**src/rtl/mem_access_pkg.sv**
```systemverilog
// rtl/mem_access_pkg.sv - shared encodings for the load/store sequencer
//
// Purpose : size encodings, sequencer state enum, data-memory choice codes
//           and the request legality check used at accept time.

package mem_access_pkg;

    // Request size encodings (2'b11 is illegal)
    localparam logic [1:0] SZ_BYTE = 2'b00;
    localparam logic [1:0] SZ_HALF = 2'b01;
    localparam logic [1:0] SZ_WORD = 2'b10;

    // Sequencer states
    typedef enum logic [1:0] {
        ST_IDLE    = 2'b00,
        ST_RD_WAIT = 2'b01,
        ST_WR      = 2'b10,
        ST_RESP    = 2'b11
    } state_e;

    // Data-memory lane-choice codes; only full-word accesses are issued
    localparam logic [2:0] LC_WORD     = 3'b111;
    localparam logic [2:0] SC_WORD     = 3'b011;
    localparam logic [2:0] CHOICE_NONE = 3'b000;

    // True when the request must be rejected: illegal size or misaligned address
    function automatic logic req_is_bad(input logic [1:0] size, input logic [1:0] off);
        logic bad;
        case (size)
            SZ_BYTE: bad = 1'b0;
            SZ_HALF: bad = off[0];
            SZ_WORD: bad = (off != 2'b00);
            default: bad = 1'b1;
        endcase
        return bad;
    endfunction

endpackage

```
**src/rtl/mem_lane_align.sv**
```systemverilog
// rtl/mem_lane_align.sv - little-endian lane extraction/extension and store merge
//
// Purpose : combinational lane logic for the load/store sequencer.
// Ports   : word        - full word read from memory
//           off         - byte offset within the word (addr[1:0])
//           size        - SZ_BYTE / SZ_HALF / SZ_WORD
//           ld_unsigned - zero-extend sub-word loads when set
//           wdata       - right-justified store data
//           ld_data     - extended load result
//           st_word     - word with only the addressed lane replaced

module mem_lane_align
    import mem_access_pkg::*;
(
    input  logic [31:0] word,
    input  logic [1:0]  off,
    input  logic [1:0]  size,
    input  logic        ld_unsigned,
    input  logic [31:0] wdata,
    output logic [31:0] ld_data,
    output logic [31:0] st_word
);

    logic [7:0]  byte_lane;
    logic [15:0] half_lane;

    always_comb begin
        byte_lane = word[{off, 3'b000} +: 8];
        half_lane = word[{off[1], 4'b0000} +: 16];
    end

    always_comb begin
        ld_data = word;
        case (size)
            SZ_BYTE: ld_data = {{24{~ld_unsigned & byte_lane[7]}}, byte_lane};
            SZ_HALF: ld_data = {{16{~ld_unsigned & half_lane[15]}}, half_lane};
            default: ld_data = word;
        endcase
    end

    // Neighbouring bytes come from the sampled read so the full-word write preserves them
    always_comb begin
        st_word = word;
        case (size)
            SZ_BYTE: st_word[{off, 3'b000} +: 8]     = wdata[7:0];
            SZ_HALF: st_word[{off[1], 4'b0000} +: 16] = wdata[15:0];
            default: st_word = wdata;
        endcase
    end

endmodule

```
**src/rtl/mem_access_ctrl.sv**
```systemverilog
// rtl/mem_access_ctrl.sv - load/store sequencer in front of the data memory
//
// Purpose : accepts one request at a time, checks alignment, issues full-word
//           reads/writes only (sub-word stores as read-modify-write) and
//           returns extended load data with a one-cycle response pulse.
// Ports   : CLK, RST (async, active-low)
//           req_*   - request handshake (req_ready high only in IDLE)
//           resp_*  - completion pulse, load data, error flag
//           mem_*   - data memory word address, write data/enable, choice codes

module mem_access_ctrl
    import mem_access_pkg::*;
#(
    parameter int ADDR_W  = 12,
    parameter int MEM_LAT = 1
) (
    input  logic              CLK,
    input  logic              RST,
    input  logic              req_valid,
    output logic              req_ready,
    input  logic              req_we,
    input  logic [1:0]        req_size,
    input  logic              req_unsigned,
    input  logic [31:0]       req_addr,
    input  logic [31:0]       req_wdata,
    output logic              resp_valid,
    output logic [31:0]       resp_rdata,
    output logic              resp_err,
    output logic [ADDR_W-1:0] mem_A,
    output logic [31:0]       mem_WD,
    output logic              mem_WE,
    output logic [2:0]        mem_load_choice,
    output logic [2:0]        mem_sw_choice,
    input  logic [31:0]       mem_RD
);

    localparam int CNT_W = (MEM_LAT < 2) ? 1 : $clog2(MEM_LAT + 1);

    state_e              state_q, state_d;
    logic                we_q, we_d;
    logic [1:0]          size_q, size_d;
    logic                uns_q, uns_d;
    logic [ADDR_W+1:0]   addr_q, addr_d;
    logic [31:0]         wdata_q, wdata_d;
    logic                err_q, err_d;
    logic [31:0]         word_q, word_d;
    logic [CNT_W-1:0]    cnt_q, cnt_d;

    logic [31:0]         ld_data;
    logic [31:0]         st_word;
    logic                unused_addr_hi;

    assign unused_addr_hi = ^req_addr[31:ADDR_W+2];

    always_comb begin
        state_d = state_q;
        we_d    = we_q;
        size_d  = size_q;
        uns_d   = uns_q;
        addr_d  = addr_q;
        wdata_d = wdata_q;
        err_d   = err_q;
        word_d  = word_q;
        cnt_d   = cnt_q;
        case (state_q)
            ST_IDLE: begin
                if (req_valid) begin
                    we_d    = req_we;
                    size_d  = req_size;
                    uns_d   = req_unsigned;
                    addr_d  = req_addr[ADDR_W+1:0];
                    wdata_d = req_wdata;
                    err_d   = req_is_bad(req_size, req_addr[1:0]);
                    cnt_d   = '0;
                    if (err_d) begin
                        state_d = ST_RESP;
                    end else if (req_we && (req_size == SZ_WORD)) begin
                        state_d = ST_WR;
                    end else begin
                        state_d = ST_RD_WAIT;
                    end
                end
            end
            ST_RD_WAIT: begin
                // Read is held for MEM_LAT+1 cycles; data is taken on the final edge
                if (cnt_q == CNT_W'(MEM_LAT)) begin
                    word_d  = mem_RD;
                    state_d = we_q ? ST_WR : ST_RESP;
                end else begin
                    cnt_d = cnt_q + 1'b1;
                end
            end
            ST_WR:   state_d = ST_RESP;
            default: state_d = ST_IDLE;
        endcase
    end

    always_ff @(posedge CLK or negedge RST) begin
        if (!RST) begin
            state_q <= ST_IDLE;
            we_q    <= 1'b0;
            size_q  <= 2'b00;
            uns_q   <= 1'b0;
            addr_q  <= '0;
            wdata_q <= '0;
            err_q   <= 1'b0;
            word_q  <= '0;
            cnt_q   <= '0;
        end else begin
            state_q <= state_d;
            we_q    <= we_d;
            size_q  <= size_d;
            uns_q   <= uns_d;
            addr_q  <= addr_d;
            wdata_q <= wdata_d;
            err_q   <= err_d;
            word_q  <= word_d;
            cnt_q   <= cnt_d;
        end
    end

    mem_lane_align u_align (
        .word        (word_q),
        .off         (addr_q[1:0]),
        .size        (size_q),
        .ld_unsigned (uns_q),
        .wdata       (wdata_q),
        .ld_data     (ld_data),
        .st_word     (st_word)
    );

    // All outputs decode registered state only, so reset removes them at once
    always_comb begin
        req_ready       = (state_q == ST_IDLE);
        resp_valid      = (state_q == ST_RESP);
        resp_err        = (state_q == ST_RESP) && err_q;
        resp_rdata      = ((state_q == ST_RESP) && !err_q && !we_q) ? ld_data : 32'h0;
        mem_A           = ((state_q == ST_RD_WAIT) || (state_q == ST_WR)) ? addr_q[ADDR_W+1:2] : '0;
        mem_WE          = (state_q == ST_WR);
        mem_WD          = (state_q == ST_WR) ? st_word : 32'h0;
        mem_load_choice = (state_q == ST_RD_WAIT) ? LC_WORD : CHOICE_NONE;
        mem_sw_choice   = (state_q == ST_WR) ? SC_WORD : CHOICE_NONE;
    end

endmodule

```
**config.mk**
```make
export PLATFORM = asap7
export DESIGN_NAME = mem_access_ctrl
export DESIGN_NICKNAME = d
export VERILOG_FILES = /design/src/rtl/mem_access_pkg.sv /design/src/rtl/mem_lane_align.sv /design/src/rtl/mem_access_ctrl.sv
export SDC_FILE = /design/constraint.sdc
export NUM_CORES = 1
export LEC_CHECK = 0
export ABC_AREA = 0
export BUFFER_PORTS_ARGS = -buffer_cell BUFx2_ASAP7_75t_R
export CAP_MARGIN = 0
export CORE_MARGIN = 2
export CORE_UTILIZATION = 49
export CORNER = BC
export DETAILED_ROUTE_END_ITERATION = 10
export PLACE_DENSITY = 0.8
export SLEW_MARGIN = 20
export SYNTH_ARGS = -nofsm -noshare
export SYNTH_HDL_FRONTEND = slang
export SYNTH_SLANG_ARGS = --single-unit
export TNS_END_PERCENT = 20
```
**constraint.sdc**
```tcl
# times in ps, capacitances in fF
create_clock -name CLK -period 261 [get_ports CLK]
set_clock_uncertainty 20 [all_clocks]
set_input_delay 52.2 -clock CLK [delete_from_list [all_inputs] [get_ports CLK]]
set_output_delay 52.2 -clock CLK [all_outputs]
set_load 2 [all_outputs]
```
# Word-level counts from Yosys, hierarchy flattened
# Cells that the tools add are included.
[totals]
input_bits = 103
register_bits = 86
wordCells = 66
output_inout_bits = 86
[op_classes]
addsub = 3
eq_ne = 8
n_shift = 6
reduce_logical = 16
mux = 21
bitwise_logic = 3
[op_table]
columns = ["op", "n"]
rows = [
  ["$pmux 32 s2", 2],
  ["$bwmux 32", 2],
  ["$mux 32", 2],
  ["$shift 16x7->32 const A", 1],
  ["$shift 8x7->32 const A", 1],
  ["$shiftx 16x7->32", 1],
  ["$shiftx 32x6->16", 1],
  ["$shiftx 32x6->8", 1],
  ["$shiftx 8x7->32", 1],
  ["$neg 5->7", 2],
  ["$mux 12", 1],
  ["$mux 2", 5],
  ["$reduce_and 2->1", 4],
  ["$eq 2x1->1 const B", 3],
  ["$eq 2x2->1 const B", 3],
  ["$logic_not 2->1", 3],
  ["$pmux 2 s3", 1],
  ["$mux 1", 5],
  ["$logic_and 1x1->1", 4],
  ["$ne 2x2->1 const B", 2],
  ["$reduce_bool 2->1", 2],
  ["$mux 3", 1],
  ["$pmux 1 s3", 1],
  ["$and 1x1->1", 2],
  ["5 further kinds", 6],
]

# Logic depth before layout (Yosys ltp)
# Gate-level depths: netlist of the first run.
[logic_depth]
ltp_word = 7
depth_mapped = 7
ltp_nobuf = 4

# By module
# From an unflattened synthesis of the first run, not the netlist that was laid out.
[hier_totals]
cells_unflattened = 691
hier_area_um2 = 88.005
[by_module_without_submodules]
columns = ["module", "instances", "seq_area_each_um2", "area_each_um2", "cells_each"]
rows = [
  ["mem_access_ctrl", 1, 32.601, 65.275, 472],
  ["mem_lane_align", 1, 0.000, 22.730, 219],
]

# Worst setup path after synthesis of the first run
# OpenSTA, ideal clock, no wires.
[synth_timing]
path_type = "reg2out"
from = "reg size_q[1]"
to = "out mem_WD[22]"
path_slack_ps = 30.5
t_arrival_ps = 158.3
t_required_ps = 188.8
n_path_buf = 2
path_stages_with_launch = 6
path_cell_list = "DFFASRHQNx1 BUFx3 NAND2x1 BUFx4f OAI22x1 OA21x2"
[synth_via]
elab_chain_len = 3
word_cells_on_any_way = 4
cone_classes = "1 x eq/ne; 2 x mux; 1 x reduce/logical"
[synth_rtl]
columns = ["element", "line", "source"]
rows = [
  ["start, declared", "mem_access_ctrl.sv:41", "logic [1:0] size_q, size_d;"],
  ["start signal, assigned", "mem_access_ctrl.sv:112", "size_q <= size_d;"],
  ["$eq 2x1->1 / $logic_not 2->1 (equally long branches)", "mem_lane_align.sv:44", "case (size)"],
  ["$pmux 32 s2 (*)", "mem_lane_align.sv:44", ""],
  ["$mux 32 (*)", "mem_access_ctrl.sv:140", "mem_WD = (state_q == ST_WR) ? st_word : 32'h0;"],
  ["end, declared", "mem_access_ctrl.sv:30", "output logic [31:0] mem_WD,"],
]
# Mark *: on every way between the ends. The rest lies on a longest branch, timed or not.

# Worst setup path after layout of the first run
[layout_timing]
from = "reg addr_q[1]"
to = "out resp_rdata[20]"
[layout_via]
elab_chain_len = 4
word_cells_on_any_way = 6
cone_classes = "2 x shift; 2 x mux; 2 x bitwise"
[layout_rtl]
columns = ["element", "line", "source"]
rows = [
  ["start, declared", "mem_access_ctrl.sv:43", "logic [ADDR_W+1:0] addr_q, addr_d;"],
  ["start signal, assigned", "mem_access_ctrl.sv:114", "addr_q <= addr_d;"],
  ["$shiftx 32x6->16 / $shiftx 32x6->8 (equally long branches)", "mem_lane_align.sv:29, mem_lane_align.sv:28", ""],
  ["$and 1x1->1 (on tied branches)", "mem_lane_align.sv:36, mem_lane_align.sv:35", ""],
  ["$pmux 32 s2 (*)", "mem_lane_align.sv:34", "case (size)"],
  ["$mux 32 (*)", "mem_access_ctrl.sv:137", "resp_rdata = ((state_q == ST_RESP) && !err_q && !we_q) ? ld_data : 32'h0;"],
  ["end, declared", "mem_access_ctrl.sv:27", "output logic [31:0] resp_rdata,"],
]
# Marks and branches as above.

==> flow_metrics.py, run 1 <==
metrics = {
    "setup_path": {
        "crit_required_ps": 189,
        "reg2regPathDepth": 5,
        "path_buf_inv": 2,
        "cpPeakStageDelay_ps": 47,
        "worstSetupEndpointType": "output pin",
        "critPathMaxFanout": 8,
        "ff2ff_setup_slack_ps": 41,
        "cp_cell_sequence": "BUFx3 > NAND2x1 > OA211x2 > AO21x2 > OA21x2 > BUFx3",
        "timing.rr.start": "state_q[0]",
        "critical_path_class": "flop to output pin",
        "r2r_end": "word_q[12]",
        "critPathTopFamily": "compound AO/OA/AOI/OAI gates",
        "arrival_ps": 224,
        "crit_top_cell": "BUFx3",
        "cp-start-kind": "flop",
        "slowest_stage": "DFFASRHQNx1",
    },
    "floorplanning": {
        "die_w_um": 17.2,
        "start_util": 0.503,
        "die-area_sq_um": 297,
        "coreArea_sq_um": 171,
        "pin_count": 189,
        "die_y_um": 17.2,
        "rows": 48,
    },
    "route": {
        "top_layer": "M6",
        "wl_m4_um": 295,
        "drc": 0,
        "wl_per_cell_um": 2.35,
        "first_pass_iters": 4,
        "wl_mm": 2.58,
        "route.layer.m2.wl_um": 836,
        "vias": 7892,
        "dr.first_iter.drc_count": 299,
        "antenna_left": 0,
        "m3_length_mm": 1.27,
        "via_per_inst": 7.21,
    },
    "pwr": {
        "seq_power_share": 0.267,
        "ir_worst_vdd_uv": 9010,
        "cellPowerDensity_nw_per_um2": 38000,
        "power.share.clock": 0.068,
        "switching_share": 0.437,
        "leakagePower_uw": 0.0644,
        "pwr-share-comb": 0.666,
        "power.net_switching_uw": 1950,
        "p_int_uw": 2510,
    },
    "layout": {
        "layout_common_cells": "180 x BUFx2, 120 x AO21x1, 100 x NOR2x1, 93 x BUFx3",
        "syn_to_final_growth_pct": 36.7,
        "antenna_cells": 0,
        "nets": 1097,
        "final_area_sq_um": 117,
        "layout_commonest_cell": "BUFx2",
        "drive_gt1_frac": 0.469,
    },
    "timing": {
        "layout_min_cycle_time_ps": 297,
        "hold_viol": 0,
        "fin_ws_ps": -35.5,
        "setup_viol": 79,
        "tns_ps": -2103,
        "final.period_utilization": 1.14,
        "rsz0062_at_grt": "yes",
        "slew_headroom": 0.723,
        "drv_slew": 0,
        "hold_slack_ps": 2.67,
        "fmax_mhz": 3370,
        "worst_pin_slew_ps": 88.7,
    },
    "grt": {
        "grt_util_all_layers": 0.0979,
        "grt_overflow": 0,
        "grt_pass1_wl_mm": 3.71,
        "grt_pass1_vias": 6769,
        "grt_max_degree": 33,
    },
    "yosys": {
        "ys_seq_elements": 86,
        "synth_top_flop_cell": "DFFASRHQNx1",
        "synthCells": 643,
        "synthArstFlopShare": 1.00,
        "synth_top_cell_area_share": 0.380,
        "synthDistinctLibCells": 33,
        "syn_avg_cell_area_sq_um": 0.134,
        "synth_seq_area_share": 0.380,
        "syn-cell-area_sq_um": 85.9,
        "yosysWarnings": 1,
        "synth_area_leader_cell": "DFFASRHQNx1",
        "synth.area.top_cells": "DFFASRHQNx1 38%, AO21x1 12%, NOR2x1 10%, OA21x2 4.9%, OA211x2 3.7%",
    },
    "placement": {
        "globalplace.congestion": 0.600,
        "place_area_sq_um": 104,
        "io_buffers": 169,
        "dpl.hpwl_mm": 1.93,
    },
    "min_path": {
        "hold_start": "req_wdata[16]",
        "hold_depth": 4,
        "min_delay_worst_endpoint": "wdata_q[16]",
        "hold_class": "input pin to flop",
    },
    "status": {
        "violations": "setup timing",
        "status": "complete, but fails checks",
    },
    "cts": {
        "clock_latency_ps": 49,
        "cts_root_buffer": "BUFx4",
        "clk_pin_slew_worst_paths_ps": 19,
        "cts.sinks": 86,
        "htree_levels": 3,
        "cts_buffers": 9,
        "cts_tree": "done",
        "clock_path_buffers": 2,
    },
    "flow_run": {
        "maxCapViolCount": 0,
    },
}
worst max-delay path by stage:
| stage | start | endpoint | slack [ps] | cells after the start |
|---|---|---|---|---|
| floorplan | size_q[1] | mem_WD[22] | 30 | 5 |
| global placement | size_q[1] | mem_WD[30] | -2 | 5 |
| detailed placement | size_q[1] | mem_WD[30] | -3 | 5 |
| CTS | size_q[0] | resp_rdata[11] | -41 | 6 |
| global route | addr_q[1] | resp_rdata[30] | -42 | 6 |
| finish | addr_q[1] | resp_rdata[20] | -36 | 6 |
worst register-to-register path, stage by stage (launching register included):
cell         delay, ps
DFFASRHQNx1         65
INVx2               20
AND3x2              47
BUFx6f              27
NOR2x1              18
AO21x1              18
metrics by stage:
stage,power [uW],instances,utilization,setup slack (ps)
4_1_cts,4260,1082,0.669,-40.9
3_3_place_gp,3740,974,0.608,-1.98
3_5_place_dp,3760,974,0.608,-2.96
2_1_floorplan,3300,728,-,30.5
5_1_grt,4570,1095,0.687,-42.2
6_report,4460,1095,0.687,-35.5
sequential cells by signal, indices dropped and copies added, names as in the netlist:
register / flops
addr_q: 14
cnt_q: 1
err_q: 1
size_q: 2
state_q: 2
uns_q: 1
wdata_q: 32
we_q: 1
word_q: 32
synth_stat cells (6+ instances only):
library cell / count
NAND2x1: 19
AOI21x1: 16
AND3x1: 12
BUFx2: 36
OA211x2: 27
INVx1: 30
OAI22x1: 16
INVx2: 6
BUFx6f: 7
BUFx3: 14
OA21x2: 41
OR3x1: 12
AOI211x1: 8
DFFASRHQNx1: 86
NOR2x1: 100
AO32x1: 16
OA22x2: 10
AND2x2: 28
OA222x2: 8
AO21x1: 121
OR4x1: 9
routing by layer:
metal | vias up | global-route usage
M6 | 0 | 0
M3 | 739 | 0.197
M4 | 145 | 0.0273
M7 | - | 0
M2 | 4117 | 0.210
M1 | 2887 | -
M5 | 4 | 0.0423
layout make-up:
class / count / area [sq um]
fillers: 870 / 53.4
multi-input cells: 459 / 46.7
flip-flops and latches: 86 / 32.6
repair buffers: 315 / 28.0
tie cells: 87 / 3.81
well taps: 96 / 2.80
inverters: 36 / 1.81
clock buffers: 13 / 1.41
clock inverters: 3 / 0.219
power by group through the flow:
| stage | sequential (uW) | combinational (uW) | clock (uW) |
|---|---|---|---|
| after detailed placement | 1200 | 2560 | 0 |
| final | 1190 | 2970 | 301 |
| after global routing | 1200 | 3060 | 317 |
| after floorplan | 1120 | 2190 | 0 |
| after CTS | 1180 | 2770 | 303 |
| after global placement | 1200 | 2540 | 0 |
repair_timing:
| item | 4_1_cts | 5_1_grt |
|---|---|---|
| gates resized for setup | 83 | 54 |
| setup buffers | 10 | 7 |
| hold buffers | 80 | 1 |
| gates cloned | 2 | 5 |
| endpoints found under the hold margin | 100 | 1 |
| pin swaps | 22 | 13 |
| endpoints found under the setup margin | 82 | 83 |
logic make-up after synthesis:
kind of cell	count (synthesis)	synth area share
compound gates	268	0.337
flops	86	0.380
other cells	2	0.00102
simple gates	189	0.200
buf+inv	98	0.0829
Power figures use the tool's default switching activity.
==> inputs of run 2 (changes only) <==
- PLACE_DENSITY: 0.8 -> 0.85
==> run 2 against run 1 <==
Compared with the run above: the flow still finishes with violations (setup timing); design area is 1.8% lower; via count shrank 0.95%; register-to-register slack worse by 3 ps; worst setup slack worse by 12 ps; clock power rose by 11%.
==> flow_metrics.py, run 2 (synthesis results as in run 1) <==
metrics = {
    "layout": {
        "fill_cells": 868,
        "final_core_util": 0.675,
        "layout_common_cells": "185 x BUFx2, 120 x AO21x1, 100 x NOR2x1, 86 x DFFASRHQNx1, 86 x TIEHIx1",
        "drive_gt1_frac": 0.460,
        "antenna_cells": 0,
        "nets": 1084,
        "syn_to_final_growth_pct": 34.2,
        "layout_commonest_cell": "BUFx2",
        "top_regs": "wdata_q: 32 flops, word_q: 32 flops, addr_q: 14 flops",
    },
    "pwr": {
        "leakagePower_uw": 0.0624,
        "cellPowerDensity_nw_per_um2": 37700,
        "ir_worst_vdd_uv": 10700,
    },
    "grt": {
        "grt_pass1_vias": 7167,
        "grt_overflow": 0,
        "grt_max_degree": 31,
        "grt_util_all_layers": 0.105,
        "grt_pass1_wl_mm": 3.97,
    },
    "timing": {
        "slew_headroom": 0.626,
        "hold_slack_ps": 2.11,
        "rsz0062_at_grt": "yes",
        "hold_viol": 0,
        "fmax_mhz": 3240,
        "setup_viol": 76,
        "fin_ws_ps": -47.9,
        "drv_slew": 0,
        "layout_min_cycle_time_ps": 309,
        "final.period_utilization": 1.18,
        "worst_pin_slew_ps": 120,
        "tns_ps": -2699,
    },
    "floorplanning": {
        "die_w_um": 17.2,
        "start_util": 0.503,
        "pin_count": 189,
        "coreArea_sq_um": 171,
        "rows": 48,
        "die_y_um": 17.2,
        "die-area_sq_um": 297,
    },
    "cts": {
        "clock_latency_ps": 49,
        "cts_root_buffer": "BUFx4",
        "cts_buffers": 9,
        "cts.sinks": 86,
        "clk_pin_slew_worst_paths_ps": 21,
        "cts_tree": "done",
        "htree_levels": 3,
        "clock_path_buffers": 2,
    },
    "flow_run": {
        "maxCapViolCount": 0,
    },
    "route": {
        "m3_length_mm": 1.30,
        "via_per_inst": 7.22,
        "drc": 0,
        "top_layer": "M5",
        "dr.first_iter.drc_count": 224,
        "wl_mm": 2.65,
        "vias": 7817,
        "route.layer.m2.wl_um": 832,
        "wl_m4_um": 368,
        "wl_per_cell_um": 2.45,
        "first_pass_iters": 4,
        "antenna_left": 0,
    },
    "setup_path": {
        "cp-start-kind": "flop",
        "arrival_ps": 237,
        "slowest_stage": "DFFASRHQNx1",
        "cp_cell_sequence": "BUFx6f > NAND2x2 > OA21x2 > BUFx6f > AO32x1 > OA21x2 > BUFx6f",
        "critical_path_class": "flop to output pin",
        "worstSetupEndpointType": "output pin",
        "crit_top_cell": "BUFx6f",
        "crit_required_ps": 189,
        "cpPeakStageDelay_ps": 60,
        "critPathMaxFanout": 8,
    },
    "status": {
        "status": "complete, but fails checks",
        "violations": "setup timing",
    },
    "min_path": {
        "hold_class": "input pin to flop",
    },
    "placement": {
        "dp_slack_ps": 4.20,
        "io_buffers": 169,
        "dpl.hpwl_mm": 1.94,
        "globalplace.congestion": 0.600,
    },
}
==> run 2: cell count changes in the layout (fill, tap and decap cells not counted), sizes merged <==
cell / delta
NOR2: -1
BUF: -13
INV: +1
==> run 2: worst paths after layout <==
kind,from,endpoint,slack (ps),cells past startpoint
min in group asynchronous,RST,addr_q[0],6,2
max in group asynchronous,RST,word_q[29],143,3
min,req_wdata[16],wdata_q[16],2,4
min reg2reg,word_q[7],word_q[7],34,2
max,addr_q[1],resp_rdata[17],-48,7
max reg2reg,state_q[0],wdata_q[3],38,5
==> run 2: stage by stage <==
step                total power (uW)  std cells  instance area, sq um
global route                    4470       1082                   115
detailed placement              3750        971                   103
finish                          4350       1082                   115
floorplan                       3300        728                  89.6
global placement                3720        971                   103
CTS                             4300       1082                   115
==> run 2: critical path, delay by kind of cell, from the launching register on <==
family	cells	cell delay, ps
compound gates	3	62
buf+inv	3	54
flops	1	60
simple gates	1	7
==> run 2: timing repair <==
item | 4_1_cts | 5_1_grt
setup endpoints to repair | 79 | 79
resized for setup | 104 | 7
setup buffers | 9 | 0
gates cloned | 5 | 0
hold endpoints to repair | 84 | 0
hold buffers | 81 | 0
pin swaps | 22 | 10
==> run 2: report_power, final <==
part	switching, uW	internal, uW	total (uW)
logic	1390	1420	2810
clock network	181	152	333
registers	362	847	1210
total	1930	2420	4350
==> run 2: final cells by class <==
cell class | instances | area, sq um | area share
Clock inverter | 4 | 0.335 | 0.00291
Tap cell | 96 | 2.80 | 0.0243
Sequential cell | 86 | 32.6 | 0.283
Inverter | 36 | 1.72 | 0.0149
Tie cell | 87 | 3.81 | 0.0330
Timing Repair Buffer | 303 | 26.0 | 0.226
Clock buffer | 12 | 1.50 | 0.0130
Multi-Input combinational cell | 458 | 46.5 | 0.403
==> run 2: layer usage <==
metal | vias to the layer above | track usage
M1 | 2860 | -
M2 | 4116 | 0.220
M3 | 709 | 0.211
M4 | 132 | 0.0415
M5 | 0 | 0.0392
M6 | 0 | 0
M7 | - | 0
==> inputs of run 3 (changes only) <==
- SYNTH_HIERARCHICAL: not set -> 1
- SYNTH_MINIMUM_KEEP_SIZE: not set -> 0
==> run 3 against run 2 <==
Compared with the run above: the run still ends with setup timing unresolved; first-iteration DRC count grew 17%; register-to-register slack worse by 3 ps; via count is 1.2% lower; critical endpoint is now resp_rdata[26]; final cell count is 2.4% lower; synthesized cell count is 7.5% higher; wire length is 2.6% lower; clock-buffer cell count is 1 lower; sequential power down 20%; global-route usage fell by 0.45 points; clock power is 4% lower; largest cell class unchanged; combinational power rose by 7.8%.
==> flow_metrics.py, run 3 <==
metrics = {
    "route": {
        "wl_per_cell_um": 2.44,
        "wl_m4_um": 472,
        "top_layer": "M5",
        "m3_length_mm": 1.14,
        "route.layer.m2.wl_um": 837,
        "vias": 7724,
        "wl_mm": 2.58,
        "antenna_left": 0,
        "via_per_inst": 7.31,
        "first_pass_iters": 4,
        "drc": 0,
        "dr.first_iter.drc_count": 263,
    },
    "yosys": {
        "synth_top_flop_cell": "DFFASRHQNx1",
        "yosysWarnings": 33,
        "synthTopCellsByCount": "99 x AND2x2, 86 x DFFASRHQNx1, 80 x INVx1",
        "syn-cell-area_sq_um": 88.0,
        "ys_seq_elements": 86,
        "synthArstFlopShare": 1.00,
        "synth_area_leader_cell": "DFFASRHQNx1",
        "synth_top_cell_area_share": 0.370,
        "synthCells": 691,
        "synth.area.top_cells": "DFFASRHQNx1 37%, AND2x2 9.8%, AO21x1 7.8%, OA21x2 6.0%, AND3x1 5.9%",
        "synthDistinctLibCells": 34,
        "syn_avg_cell_area_sq_um": 0.127,
        "synth.most_common_cell": "AND2x2",
        "synth_seq_area_share": 0.370,
    },
    "status": {
        "status": "complete, but fails checks",
        "violations": "setup timing",
    },
    "setup_path": {
        "cp_cell_sequence": "INVx2 > INVx2 > AO21x1 > BUFx3 > AO21x1 > BUFx6f > OA21x2 > AND2x2 > BUFx3",
        "cpPeakStageDelay_ps": 45,
        "slowest_stage": "DFFASRHQNx1",
        "reg2regPathDepth": 5,
        "cp-start-kind": "flop",
        "timing.rr.start": "state_q[1]",
        "critical_path_class": "flop to output pin",
        "r2r_end": "wdata_q[25]",
        "ff2ff_setup_slack_ps": 35,
        "crit_required_ps": 189,
        "arrival_ps": 242,
        "critPathMaxFanout": 16,
        "worstSetupEndpointType": "output pin",
    },
    "layout": {
        "top_regs": "wdata_q: 32 flops, word_q: 32 flops, addr_q: 14 flops",
        "antenna_cells": 0,
        "drive_gt1_frac": 0.504,
        "final_core_util": 0.621,
        "layout_common_cells": "169 x BUFx2, 98 x AND2x2, 86 x DFFASRHQNx1, 86 x TIEHIx1, 76 x AO21x1",
        "nets": 1056,
        "syn_to_final_growth_pct": 24.5,
        "layout_commonest_cell": "BUFx2",
        "fill_cells": 928,
        "final_area_sq_um": 110,
    },
    "cts": {
        "clock_path_buffers": 2,
        "clk_pin_slew_worst_paths_ps": 22,
        "htree_levels": 3,
        "cts_root_buffer": "BUFx4",
        "cts.sinks": 86,
        "cts_tree": "done",
        "cts_buffers": 9,
        "clock_latency_ps": 49,
    },
    "pwr": {
        "leakagePower_uw": 0.0581,
        "seq_power_share": 0.224,
        "p_int_uw": 2490,
        "power.net_switching_uw": 1820,
        "pwr-share-comb": 0.702,
        "cellPowerDensity_nw_per_um2": 39400,
        "power.share.clock": 0.074,
        "switching_share": 0.422,
        "ir_worst_vdd_uv": 11200,
    },
    "grt": {
        "grt_pass1_wl_mm": 3.84,
        "grt_max_degree": 66,
        "grt_overflow": 0,
        "grt_pass1_vias": 6917,
        "grt_util_all_layers": 0.101,
    },
    "floorplanning": {
        "coreArea_sq_um": 176,
        "start_util": 0.499,
        "die_w_um": 17.4,
        "rows": 49,
        "die_y_um": 17.4,
        "pin_count": 189,
        "die-area_sq_um": 303,
    },
    "min_path": {
        "hold_class": "input pin to flop",
        "min_delay_worst_endpoint": "wdata_q[8]",
        "hold_start": "req_wdata[8]",
        "hold_depth": 3,
    },
    "timing": {
        "fin_ws_ps": -53.5,
        "slew_headroom": 0.707,
        "final.period_utilization": 1.21,
        "setup_viol": 79,
        "rsz0062_at_grt": "yes",
        "drv_slew": 0,
        "fmax_mhz": 3180,
        "hold_viol": 0,
        "layout_min_cycle_time_ps": 315,
        "hold_slack_ps": 3.34,
        "worst_pin_slew_ps": 93.9,
    },
    "placement": {
        "dp_slack_ps": -7.21,
        "place_area_sq_um": 105,
        "io_buffers": 169,
        "globalplace.congestion": 0.600,
        "dpl.hpwl_mm": 1.94,
    },
    "flow_run": {
        "maxCapViolCount": 0,
    },
}
-- run 3: cell types whose count changed in the layout (fill, tap and decap cells not counted), moves of 15 or more --
| cell | delta |
|---|---|
| OA211x2 | -26 |
| AND3x1 | +47 |
| AOI21x1 | -15 |
| AO21x1 | -44 |
| INVx1 | +44 |
| BUFx3 | -37 |
| AO21x2 | +32 |
| OAI22x1 | -16 |
| OR4x1 | +24 |
| AO222x2 | +26 |
| NOR2x1 | -73 |
| BUFx6f | -21 |
| AND2x2 | +71 |
| BUFx2 | -16 |
-- run 3: cell families (layout without fill, tap and decap cells) --
logic type / after synthesis / count (layout) / share of synthesized area
buffers and inverters: 150 / 329 / 0.112
XOR/XNOR: 1 / 1 / 0.00182
other: 2 / 87 / 0.000994
AND/OR/NAND/NOR: 234 / 236 / 0.241
flip-flops: 86 / 86 / 0.370
AO/OA/AOI/OAI: 218 / 219 / 0.274
-- run 3: how the worst max path moves through the flow --
stage / startpoint / slack (ps) / to / cells after the start
after global routing: addr_q[1] / -61 / resp_rdata[13] / 8
after floorplan: size_q[1] / 6 / resp_rdata[12] / 7
after CTS: addr_q[1] / -51 / mem_WD[30] / 8
after detailed placement: size_q[0] / -7 / resp_rdata[1] / 7
after global placement: size_q[0] / -6 / resp_rdata[4] / 7
final: addr_q[1] / -54 / resp_rdata[26] / 9
-- run 3: cell type report --
type,instances,area (sq um),share of cell area
Multi-Input combinational cell,456,46.1,0.421
Sequential cell,86,32.6,0.298
Timing Repair Buffer,231,18.7,0.171
Tie cell,87,3.81,0.0347
Inverter,82,3.70,0.0338
Tap cell,98,2.86,0.0261
Clock buffer,11,1.27,0.0116
Clock inverter,5,0.481,0.00439
-- run 3: critical path, delay by kind of cell, from the launching register on --
kind                   cells  cell delay, ps
DFF                        1              45
AOI/OAI and AO/OA          3              57
buffers and inverters      5              73
and+or+nand+nor            1              14
-- run 3: power groups by stage --
stage,sequential [uW],clock (uW),combinational (uW)
after floorplan,960,0,2460
after global placement,974,0,2910
after detailed placement,979,0,2930
after CTS,966,320,2990
after global routing,976,333,3130
final,965,319,3030
-- run 3: repair_timing --
action | CTS | global route
endpoints found under the setup margin | 79 | 79
gates cloned | 3 | 0
pin swaps | 12 | 0
gates resized for setup | 34 | 1
hold buffers | 16 | 1
endpoints found under the hold margin | 27 | 1
setup buffers | 2 | 0
-- run 3: per-layer routing --
metal	up-vias	global-route usage
M7	-	0
M6	0	0
M5	0	0.0357
M4	110	0.0476
M3	790	0.187
M2	3990	0.224
M1	2834	-
-- run 3: metrics by stage --
step           setup TNS, ps  instances  power (uW)
4_1_cts                -3087       1055        4280
2_1_floorplan              0        776        3420
3_3_place_gp           -42.8       1018        3880
6_report               -3271       1056        4310
5_1_grt                -3819       1056        4440
3_5_place_dp           -89.3       1018        3910
